### src/rtl/bus_t0_codec_pkg.sv
// Shared constants and wrap arithmetic for the T0 bus codec (encoder and decoder).
package bus_t0_pkg;

  localparam int DEF_WIDTH  = 8;
  localparam int DEF_STRIDE = 1;
  localparam int DEF_ACT_W  = 16;
  localparam int MAX_W      = 64;

  // Callers truncate the result to their own WIDTH, which yields the mod 2^WIDTH wrap.
  function automatic logic [MAX_W-1:0] next_seq(input logic [MAX_W-1:0] addr,
                                                input logic [MAX_W-1:0] stride);
    return addr + stride;
  endfunction

endpackage

### src/rtl/bus_t0_codec_dec.sv
// T0 decoder register stage: rebuilds the address from bus + INC; usable stand-alone at a bus receiver.
module bus_t0_dec
  import bus_t0_pkg::*;
#(
  parameter int WIDTH  = DEF_WIDTH,
  parameter int STRIDE = DEF_STRIDE
) (
  input  logic             ck,
  input  logic             rst,
  input  logic             valid_i,
  input  logic             inc_i,
  input  logic [WIDTH-1:0] bus_i,
  output logic [WIDTH-1:0] dec_o,
  output logic             dec_valid_o
);

  logic [WIDTH-1:0] dec_q, dec_d;
  logic             valid_q;

  always_comb begin
    dec_d = dec_q;
    if (valid_i) begin
      dec_d = inc_i ? WIDTH'(next_seq(MAX_W'(dec_q), MAX_W'(STRIDE))) : bus_i;
    end
  end

  always_ff @(posedge ck) begin
    if (rst) begin
      dec_q   <= '0;
      valid_q <= 1'b0;
    end else begin
      dec_q   <= dec_d;
      valid_q <= valid_i;
    end
  end

  assign dec_o       = dec_q;
  assign dec_valid_o = valid_q;

endmodule

### src/rtl/bus_t0_codec.sv
// T0 (zero-transition) address bus encoder with loop-back decoder.
// Optional switching-activity counter on {inc_out,bus_out}: define BUS_T0_CODEC_ACT_EN.
module bus_t0_codec
  import bus_t0_pkg::*;
#(
  parameter int WIDTH  = DEF_WIDTH,
  parameter int STRIDE = DEF_STRIDE
`ifdef BUS_T0_CODEC_ACT_EN
  , parameter int ACT_W = DEF_ACT_W
`endif
) (
  input  logic             ck,
  input  logic             rst,
  input  logic             in_valid,
  input  logic [WIDTH-1:0] a_in,
  input  logic             t0_en,
  output logic [WIDTH-1:0] bus_out,
  output logic             inc_out,
  output logic             enc_valid,
  output logic [WIDTH-1:0] dec_out,
  output logic             dec_valid
`ifdef BUS_T0_CODEC_ACT_EN
  , output logic [ACT_W-1:0] act_cnt
`endif
);

  logic [WIDTH-1:0] prev_q, prev_d;
  logic [WIDTH-1:0] bus_q, bus_d;
  logic             have_prev_q, have_prev_d;
  logic             inc_q, inc_d;
  logic             enc_valid_q;
  logic             seq;

  // NOTE: every _d gets its hold value first, so no path can leave one unassigned and infer a latch.
  always_comb begin
    prev_d      = prev_q;
    have_prev_d = have_prev_q;
    bus_d       = bus_q;
    inc_d       = inc_q;
    seq = have_prev_q & t0_en & (a_in == WIDTH'(next_seq(MAX_W'(prev_q), MAX_W'(STRIDE))));
    if (in_valid) begin
      prev_d      = a_in;
      have_prev_d = 1'b1;
      inc_d       = seq;
      bus_d       = seq ? bus_q : a_in;
    end
  end

  // NOTE: rst is tested first inside the clocked block, so it is synchronous and overrides in_valid.
  always_ff @(posedge ck) begin
    if (rst) begin
      prev_q      <= '0;
      have_prev_q <= 1'b0;
      bus_q       <= '0;
      inc_q       <= 1'b0;
      enc_valid_q <= 1'b0;
    end else begin
      // NOTE: non-blocking so every register samples pre-edge values regardless of statement order.
      prev_q      <= prev_d;
      have_prev_q <= have_prev_d;
      bus_q       <= bus_d;
      inc_q       <= inc_d;
      enc_valid_q <= in_valid;
    end
  end

  assign bus_out   = bus_q;
  assign inc_out   = inc_q;
  assign enc_valid = enc_valid_q;

  bus_t0_dec #(
    .WIDTH  (WIDTH),
    .STRIDE (STRIDE)
  ) u_dec (
    .ck          (ck),
    .rst         (rst),
    .valid_i     (enc_valid_q),
    .inc_i       (inc_q),
    .bus_i       (bus_q),
    .dec_o       (dec_out),
    .dec_valid_o (dec_valid)
  );

`ifdef BUS_T0_CODEC_ACT_EN
  logic [ACT_W-1:0] act_q, act_d;
  logic [WIDTH:0]   flips;
  logic [ACT_W:0]   sum;

  // One spare sum bit detects overflow; the counter then sticks at all-ones.
  always_comb begin
    flips = {inc_d, bus_d} ^ {inc_q, bus_q};
    sum   = {1'b0, act_q};
    for (int i = 0; i <= WIDTH; i++) begin
      sum = sum + (ACT_W+1)'(flips[i]);
    end
    act_d = act_q;
    if (in_valid) begin
      act_d = sum[ACT_W] ? '1 : sum[ACT_W-1:0];
    end
  end

  always_ff @(posedge ck) begin
    if (rst) begin
      act_q <= '0;
    end else begin
      act_q <= act_d;
    end
  end

  assign act_cnt = act_q;
`endif

endmodule

### config.mk
export PLATFORM = asap7
export DESIGN_NAME = bus_t0_codec
export DESIGN_NICKNAME = d
export VERILOG_FILES = /design/src/rtl/bus_t0_codec_pkg.sv /design/src/rtl/bus_t0_codec_dec.sv /design/src/rtl/bus_t0_codec.sv
export SDC_FILE = /design/constraint.sdc
export NUM_CORES = 1
export LEC_CHECK = 0
export BUFFER_PORTS_ARGS = -buffer_cell BUFx2_ASAP7_75t_R
export CORE_MARGIN = 2.5
export CORE_UTILIZATION = 45
export CORNER = WC
export DETAILED_ROUTE_END_ITERATION = 16
export PLACE_DENSITY = 0.78
export SLEW_MARGIN = 20
export SYNTH_ARGS = -nofsm -noshare
export SYNTH_HDL_FRONTEND = slang
export SYNTH_HIERARCHICAL = 1
export SYNTH_MINIMUM_KEEP_SIZE = 0
export SYNTH_SLANG_ARGS = --single-unit
### constraint.sdc
# times in ps, capacitances in fF
create_clock -name ck -period 870 [get_ports ck]
set_clock_uncertainty 5 [all_clocks]
set_input_delay 217.5 -clock ck [delete_from_list [all_inputs] [get_ports ck]]
set_output_delay 217.5 -clock ck [all_outputs]
set_load 3 [all_outputs]
* After elaboration in Yosys (flattened, before gate mapping)
Index checks and enable logic that the tools add are counted.
** Operators by class
- Add/sub/neg operators :: 2
- Eq/ne operators :: 1
- Mux-type cells :: 1
- Bitwise operators :: 3
- Reductions and logical operators :: 1
** Operators by type and width (number)
- adder 8 x 1 -> 8 bit (second input constant) :: 2
- equality test 8 bit :: 1
- two-way mux 8 bit :: 1
- bitwise AND 1 bit :: 2
- AND reduction 2 bit :: 1
- inverter 1 bit :: 1
** Storage, ports and cells
- Register bits :: 28
- Bits of input ports :: 12
- Output and inout port bits :: 19
- Logic and storage cells :: 15

* Depth between registers and ports, before layout
Gate-level depths: netlist of the first run.
- Depth after elaboration :: 5
- Mapped depth :: 7
- Depth with buffers taken out :: 6

* Cells and area by module
The synthesis of the first run kept the hierarchy.
** Modules (own cells, without submodules)
- bus_t0_codec :: instances 1, cells each 119, area an instance 15.688 µm², seq. area each 5.540 µm²
- bus_t0_dec :: instances 1, cells each 72, area an instance 8.238 µm², seq. area each 2.624 µm²

* Worst setup path before layout of the first run
No wires, ideal clock.
- Kind :: input to register
- Start point :: input port a_in[7]
- End point :: register bus_q[0] (netlist: bus_out[0])
- Library setup time :: 28.8 ps
- Arrival time :: 475.0 ps
- Required time :: 836.2 ps
- Setup slack :: 361.2 ps
- Cell stages on the path :: 6
- Path buffers :: 0
- Cell sequence :: XNOR2x2 -> XOR2x2 -> AOI21x1 -> NAND2x1 -> AO221x2 -> OA21x2
** On the way
- Cells in the longest elaborated chain, start to end :: 4
** RTL lines
- from (decl) :: line bus_t0_codec.sv:15 : input logic [WIDTH-1:0] a_in,
- equality test 8 bit :: line bus_t0_codec.sv:40 : seq = have_prev_q & t0_en & (a_in == WIDTH'(next_seq(MAX_W'(prev_q), MAX_W'(STRIDE))));
- bitwise AND 1 bit :: line bus_t0_codec.sv:40
- inverter 1 bit (no line)
- AND reduction 2 bit (no line)
- to (signal assigned) :: line bus_t0_codec.sv:61 : bus_q <= bus_d;
- to (decl) :: line bus_t0_codec.sv:28 : logic [WIDTH-1:0] bus_q, bus_d;
Every way passes these cells.
A chain may end at the register's enable or synchronous reset.

* Worst setup path after layout of the first run
- Start point :: register inc_q (netlist: inc_out)
- End point :: output port inc_out
** RTL lines
- from (decl) :: line bus_t0_codec.sv:30 : logic inc_q, inc_d;
- from (signal assigned) :: line bus_t0_codec.sv:62 : inc_q <= inc_d;
- to (decl) :: line bus_t0_codec.sv:18 : output logic inc_out,
No word-level cell between the ends.

==> results.py, run 1 <==
metrics = {
    "sta": {
        "min_period_over_period": 0.660,
        "tightest_slew_ps": 203,
        "max_freq_ghz": 1.74,
        "tns_ps": 0,
        "min_period_ps": 574,
        "setup_viol": 0,
        "finalMaxSlewViolations": 0,
        "setup_slack_ps": 296,
        "relSlewSlack": 0.366,
        "rsz0062_at_grt": "no",
        "hold_violations": 0,
    },
    "clock_tree": {
        "numClockSinks": 28,
        "ctsHoldBuffers": 0,
        "clk_latency_ps": 77,
        "h-tree-depth": 1,
        "clk_pin_slew_worst_paths_ps": 67,
        "cts_tree": "done",
        "clockBufferDepth": 2,
        "cts_setup_buffers": 0,
        "clockRootBuffer": "BUFx2",
        "cts_resized": 0,
        "cts_buffers": 3,
    },
    "place": {
        "post-dp-hpwl_um": 339,
        "place_ws_ps": 313,
        "placed_cells": 256,
        "post_dp_cell_area_um2": 26.2,
        "globalplace.congestion": 0.544,
        "portBuffers": 30,
    },
    "layout": {
        "drive_gt1_frac": 0.420,
        "antenna_cells": 0,
        "final_area_um2": 26.4,
        "synthToLayoutAreaGrowth_pct": 10.5,
        "fill_cells": 277,
        "final_cells": 259,
        "final_util": 0.521,
        "final_nets": 221,
    },
    "logic_synthesis": {
        "syn_nets": 203,
        "ys_types": 31,
        "synth-async-reset-ratio": 0,
        "synth_top_area_share": 0.341,
        "syn-mean-instance-area_um2": 0.125,
        "synth_area_um2": 23.9,
        "ys_seq_area_frac": 0.341,
        "synth_common_cells": "INVx1, DFFHQNx1, OA21x2",
        "yosysMostFrequentCell": "INVx1",
        "synth.area.top_cells": "DFFHQNx1, OA21x2, INVx1, AO221x2, OA211x2",
        "synth.yosys.warnings": 33,
        "synth_ff_type": "DFFHQNx1",
        "synth-seq-cells": 28,
        "synth.largest_area_cell": "DFFHQNx1",
        "synth_cells": 191,
    },
    "die": {
        "die-area_um2": 151,
        "io_pins": 31,
        "core_area_um2": 50.8,
        "start_util": 0.471,
        "std_cell_rows": 26,
        "die_h_um": 12.3,
        "die_w_um": 12.3,
    },
    "run_status": {
        "status": "complete, no violations",
    },
    "drt": {
        "vias": 1577,
        "vias_per_cell": 6.09,
        "drtAntennaViolNets": 0,
        "wl_um": 421,
        "drc": 0,
        "drt_iter0_drc": 70,
        "wl_per_cell_um": 1.63,
        "dr.pass1.iters": 3,
    },
    "critical_path": {
        "cp-start-kind": "flip-flop",
        "critical_path_required_ps": 648,
        "end_kind": "output pin",
        "critPathKind": "reg2out",
        "cp_max_fo": 17,
        "cp.arrival_ps": 352,
    },
    "grt": {
        "grt_pass1_wl_um": 665,
        "grt_max_degree": 27,
        "grt_usage": 0.0333,
        "globalRouteOverflowTotal": 0,
        "grt_pass1_vias": 1421,
    },
    "power_and_ir_drop": {
        "p_per_area_mw_per_mm2": 2300,
        "leakage_nw": 283,
        "ir_drop_mv": 0.564,
    },
    "job": {
        "maxCapViolCount": 0,
    },
    "worst_hold_path": {
        "min_path_type": "reg2reg",
    },
}
-- final timing paths --
| path | from | end | slack, ps | cells past startpoint |
|---|---|---|---|---|
| worst min register to register | inc_out | inc_out | 85 | 1 |
| worst max-delay path | inc_out | inc_out | 296 | 2 |
| worst min-delay path | inc_out | inc_out | 85 | 1 |
| worst max register to register | prev_q[3] | bus_out[0] | 411 | 6 |
-- flip-flops by register name (all words and copies together), names as in the netlist --
register,count
u_dec/dec_o,8
prev_q,8
bus_out,8
have_prev_q,1
inc_out,1
enc_valid,1
u_dec/dec_valid_o,1
-- layout by cell type, fill, tap and decap left out, types with 5 or more instances in the layout --
cell,instances
BUFx2,34
OA211x2,10
OA21x2,17
AO32x1,5
INVx1,31
AO21x1,5
XNOR2x2,6
OR3x1,5
NOR2x1,11
AND2x2,5
AO221x2,8
DFFHQNx1,28
NAND2x1,12
-- critical path, stage by stage (launching register included) --
cell	delay, ps
DFFHQNx1	99
INVx1	103
BUFx2	73
-- layer usage --
layer,track usage,wire length (um)
M2,0.0732,180
M3,0.0629,193
M4,0.0161,34
M5,0.00973,13
M6,0,0
M7,0,0
-- layout make-up --
cell class	instances	area, um^2	area share
inverters	31	1.36	0.0513
repair buffers	31	2.26	0.0854
well taps	52	1.52	0.0573
flip-flops and latches	28	8.16	0.309
clock buffers	3	0.219	0.00827
multi-input cells	114	12.9	0.489
-- power breakdown --
group          total (mW)  switching (mW)  internal (mW)
clock              0.0112         0.00837        0.00281
combinational      0.0159         0.00781        0.00785
sequential         0.0339         0.00193         0.0319
-- logic make-up (layout without fill, tap and decap cells) --
logic type | after synthesis | count (layout) | synth area share
buf+inv | 49 | 65 | 0.118
compound gates | 57 | 57 | 0.286
simple gates | 47 | 47 | 0.187
flops | 28 | 28 | 0.341
xor+xnor | 10 | 10 | 0.0676
-- metrics by stage --
stage / hold slack (ps) / total power, mW
floorplan: 80.8 / 0.0485
global placement: 85.2 / 0.0510
detailed placement: 84.5 / 0.0511
CTS: 84.7 / 0.0613
global route: 86.9 / 0.0631
finish: 84.6 / 0.0610
Note: power is estimated with default switching activity, not from simulation.
==> inputs of run 2 (changes only) <==
==> constraint.sdc (replaced) <==
# times in ps, capacitances in fF
create_clock -name ck -period 603 [get_ports ck]
set_clock_uncertainty 5 [all_clocks]
set_input_delay 150.75 -clock ck [delete_from_list [all_inputs] [get_ports ck]]
set_output_delay 150.75 -clock ck [all_outputs]
set_load 3 [all_outputs]
==> results.py, run 2 (synthesis gave the netlist of run 1 again) <==
metrics = {
    "drt": {
        "vias": 1581,
        "wl_per_cell_um": 1.57,
        "drtAntennaViolNets": 0,
        "drt_iter0_drc": 67,
        "dr_wl_m3_um": 187,
        "vias_per_cell": 6.06,
        "dr.pass1.iters": 3,
        "wl_um": 409,
        "drc": 0,
        "route.m4.wl_um": 37,
        "wl_m2_um": 173,
    },
    "run_status": {
        "status": "complete, no violations",
    },
    "clock_tree": {
        "clk_latency_ps": 77,
        "numClockSinks": 28,
        "cts_setup_buffers": 0,
        "cts_tree": "done",
        "clockBufferDepth": 2,
        "clockRootBuffer": "BUFx2",
        "ctsHoldBuffers": 0,
        "cts_buffers": 3,
        "cts_resized": 0,
        "clk_pin_slew_worst_paths_ps": 69,
        "h-tree-depth": 1,
    },
    "sta": {
        "max_freq_ghz": 1.94,
        "rsz0062_at_grt": "no",
        "tightest_slew_ps": 179,
        "min_period_ps": 515,
        "relSlewSlack": 0.442,
        "hold_violations": 0,
        "min_period_over_period": 0.854,
        "setup_viol": 0,
        "finalMaxSlewViolations": 0,
        "setup_slack_ps": 87.9,
        "tns_ps": 0,
    },
    "layout": {
        "final_common_cell": "BUFx2",
        "synthToLayoutAreaGrowth_pct": 11.3,
        "antenna_cells": 0,
        "final_cell_mix": "BUFx2, INVx1, DFFHQNx1",
        "final_nets": 222,
        "drive_gt1_frac": 0.426,
        "final_area_um2": 26.6,
    },
    "power_and_ir_drop": {
        "combPwrFrac": 0.252,
        "leakage_nw": 286,
        "sw_frac_of_total": 0.292,
        "p_sw_mw": 0.0264,
        "intPower_mw": 0.0637,
        "p_per_area_mw_per_mm2": 3390,
        "clock_power_share": 0.207,
        "power_frac_seq": 0.541,
        "ir_drop_mv": 0.902,
    },
    "die": {
        "io_pins": 31,
        "std_cell_rows": 26,
        "die_h_um": 12.3,
        "die_w_um": 12.3,
        "core_area_um2": 50.8,
        "start_util": 0.471,
        "die-area_um2": 151,
    },
    "place": {
        "portBuffers": 30,
        "post-dp-hpwl_um": 340,
        "globalplace.congestion": 0.552,
        "post_dp_cell_area_um2": 26.3,
        "place_ws_ps": 109,
    },
    "grt": {
        "grt_usage": 0.0320,
        "globalRouteOverflowTotal": 0,
        "grt_pass1_wl_um": 642,
        "grt_pass1_vias": 1465,
        "grt_max_degree": 19,
    },
    "critical_path": {
        "cp.arrival_ps": 359,
        "critPathKind": "reg2out",
        "end_kind": "output pin",
        "reg2reg_depth": 6,
        "cp-start-kind": "flip-flop",
        "cp_max_fo": 9,
        "critical_path_required_ps": 447,
    },
    "worst_hold_path": {
        "min_path_type": "reg2reg",
        "hold_depth": 1,
    },
    "job": {
        "maxCapViolCount": 0,
    },
}
## run 2: area by class of cell
cell class	instances	area, um^2
fillers	293	24.2
multi-input cells	114	12.9
flip-flops and latches	28	8.16
repair buffers	32	2.33
well taps	52	1.52
inverters	31	1.36
clock buffers	4	0.335
## run 2: power by group through the flow
stage          combinational (mW)  sequential, mW  clock (mW)
5_1_grt                    0.0240          0.0492      0.0204
4_1_cts                    0.0231          0.0489      0.0191
3_3_place_gp               0.0229          0.0505           0
6_report                   0.0228          0.0489      0.0187
2_1_floorplan              0.0198          0.0501           0
3_5_place_dp               0.0230          0.0506           0
## run 2: per-stage QoR
stage | utilization | hold WS, ps | std cells | total power, mW
detailed placement | 0.518 | 85.8 | 257 | 0.0736
finish | 0.524 | 85.5 | 261 | 0.0904
CTS | 0.524 | 85.9 | 261 | 0.0911
global route | 0.524 | 88.2 | 261 | 0.0936
floorplan | - | 80.8 | 191 | 0.0699
global placement | 0.518 | 85.2 | 257 | 0.0734
## run 2: routing by layer
layer  share of wire  track usage
M7                 0            0
M6                 0            0
M5             0.027       0.0103
M4             0.090       0.0154
M3              0.46       0.0604
M2              0.42       0.0697
## run 2: worst paths after layout
path / start / to / slack, ps
setup reg to reg: prev_q[3] / inc_out / 149
hold reg to reg: inc_out / inc_out / 86
hold / removal: inc_out / inc_out / 86
setup / recovery: inc_out / inc_out / 88
## run 2: critical path, stage by stage, from the launching register on
cell,delay [ps]
DFFHQNx1,100
INVx1,64
BUFx2,71
BUFx2,48
==> inputs of run 3 (changes only) <==
--- a/config.mk
+++ b/config.mk
@@ -5,12 +5,12 @@
 export SDC_FILE = /design/constraint.sdc
 export NUM_CORES = 1
 export LEC_CHECK = 0
-export BUFFER_PORTS_ARGS = -buffer_cell BUFx2_ASAP7_75t_R
 export CORE_MARGIN = 2.5
 export CORE_UTILIZATION = 45
 export CORNER = WC
 export DETAILED_ROUTE_END_ITERATION = 16
-export PLACE_DENSITY = 0.78
+export DONT_BUFFER_PORTS = 1
+export PLACE_DENSITY = 0.73
 export SLEW_MARGIN = 20
 export SYNTH_ARGS = -nofsm -noshare
 export SYNTH_HDL_FRONTEND = slang
==> constraint.sdc (replaced) <==
# times in ps, capacitances in fF
create_clock -name ck -period 500 [get_ports ck]
set_clock_uncertainty 5 [all_clocks]
set_input_delay 125 -clock ck [delete_from_list [all_inputs] [get_ports ck]]
set_output_delay 125 -clock ck [all_outputs]
set_load 3 [all_outputs]
==> results.py, run 3 (synthesis gave the netlist of run 1 again) <==
metrics = {
    "run_status": {
        "status": "complete, no violations",
    },
    "critical_path": {
        "worst-path-buf-inv": 0,
        "path_cells": "OR5x1, NOR2x1, XNOR2x1, AND4x2, AOI21x1, AOI211x1",
        "crit_family": "simple AND/OR/NAND/NOR gates",
        "end_kind": "flip-flop",
        "cp_slowest_cell": "DFFHQNx1",
        "critical_path_required_ps": 553,
        "cp_max_fo": 9,
        "cp-start-kind": "flip-flop",
        "max_stage_delay_ps": 122,
        "cp.arrival_ps": 505,
        "critPathKind": "reg2reg",
    },
    "sta": {
        "min_period_ps": 453,
        "setup_viol": 0,
        "relSlewSlack": 0.500,
        "finalMaxSlewViolations": 0,
        "max_freq_ghz": 2.21,
        "tns_ps": 0,
        "tightest_slew_ps": 160,
        "hold_violations": 0,
        "min_period_over_period": 0.905,
        "rsz0062_at_grt": "no",
    },
    "grt": {
        "globalRouteOverflowTotal": 0,
        "grt_pass1_vias": 1451,
        "grt_pass1_wl_um": 709,
        "grt_usage": 0.0358,
        "grt_max_degree": 19,
    },
    "drt": {
        "drt_iter0_drc": 54,
        "wl_m2_um": 162,
        "wl_per_cell_um": 1.96,
        "vias_per_cell": 6.75,
        "dr_wl_m3_um": 214,
        "vias": 1559,
        "drtAntennaViolNets": 0,
        "drc": 0,
        "wl_um": 452,
        "route.m4.wl_um": 49,
        "dr.pass1.iters": 4,
    },
    "layout": {
        "final_nets": 192,
        "fill_cells": 266,
        "synthToLayoutAreaGrowth_pct": 2.31,
        "final_cells": 231,
        "final_common_cell": "INVx1",
        "final_cell_mix": "INVx1, DFFHQNx1, OA21x2",
        "drive_gt1_frac": 0.330,
        "antenna_cells": 0,
    },
    "clock_tree": {
        "clockRootBuffer": "BUFx2",
        "cts_buffers": 3,
        "cts_setup_buffers": 0,
        "numClockSinks": 28,
        "cts_tree": "done",
        "cts_resized": 0,
        "clk_latency_ps": 80,
        "clockBufferDepth": 2,
        "h-tree-depth": 1,
        "ctsHoldBuffers": 0,
        "clk_pin_slew_worst_paths_ps": 79,
    },
    "die": {
        "std_cell_rows": 26,
        "start_util": 0.471,
        "io_pins": 31,
        "die_w_um": 12.3,
        "die-area_um2": 151,
        "core_area_um2": 50.8,
        "die_h_um": 12.3,
    },
    "place": {
        "portBuffers": 0,
        "post-dp-hpwl_um": 363,
        "globalplace.congestion": 0.554,
        "placed_cells": 227,
    },
    "job": {
        "maxCapViolCount": 0,
    },
    "power_and_ir_drop": {
        "finalPower_mw": 0.104,
        "leakage_nw": 250,
        "ir_drop_mv": 1.17,
        "p_per_area_mw_per_mm2": 4240,
    },
    "worst_hold_path": {
        "min_path_type": "in2reg",
    },
}
-- run 3: cell count changes in the layout (fill, tap and decap cells not counted) --
cell	change
BUFx2	-31
INVx3	+1
BUFx6f	+1
BUFx4f	-1
-- run 3: cell type report --
cell class,instances,area [um^2],share of cell area
Tap cell,52,1.52,0.0619
Clock buffer,3,0.219,0.00893
Multi-Input combinational cell,114,12.9,0.528
Sequential cell,28,8.16,0.334
Inverter,31,1.36,0.0554
Timing Repair Buffer,2,0.219,0.00893
Clock inverter,1,0.0729,0.00298
-- run 3: worst paths after layout --
check	depth (start not counted)	to	startpoint	slack (ps)
worst max-delay path	6	inc_out	prev_q[3]	47
worst min-delay path	1	u_dec/dec_o[6]	rst	14
worst max register to register	6	inc_out	prev_q[3]	47
worst min register to register	1	inc_out	inc_out	84
-- run 3: worst reg2reg max path, delay by kind of cell (launching register included) --
family	cells	stage delay, ps
xor gates and xnor gates	1	36
and+or+nand+nor	3	190
DFF	1	122
AOI/OAI and AO/OA	2	80
-- run 3: report_power, final --
| group | switching, mW | total (mW) | internal (mW) |
|---|---|---|---|
| clock | 0.0159 | 0.0216 | 0.00564 |
| sequential | 0.00337 | 0.0590 | 0.0555 |
| combinational | 0.0120 | 0.0233 | 0.0111 |
-- run 3: routing by layer --
metal,vias up,part of all wire,global-route usage
M3,72,0.47,0.0715
M2,842,0.36,0.0690
M1,623,-,-
M4,22,0.11,0.0204
M6,0,0,0
M5,0,0.058,0.0132
M7,-,0,0
-- run 3: stage by stage --
step	hold WS (ps)	util	area (um^2)	setup slack, ps
floorplan	80.8	-	23.9	73.9
global placement	83.0	0.476	24.2	62.5
detailed placement	84.8	0.476	24.2	56.1
CTS	14.5	0.482	24.5	43.5
global route	8.31	0.482	24.5	29.5
finish	13.9	0.482	24.5	47.4
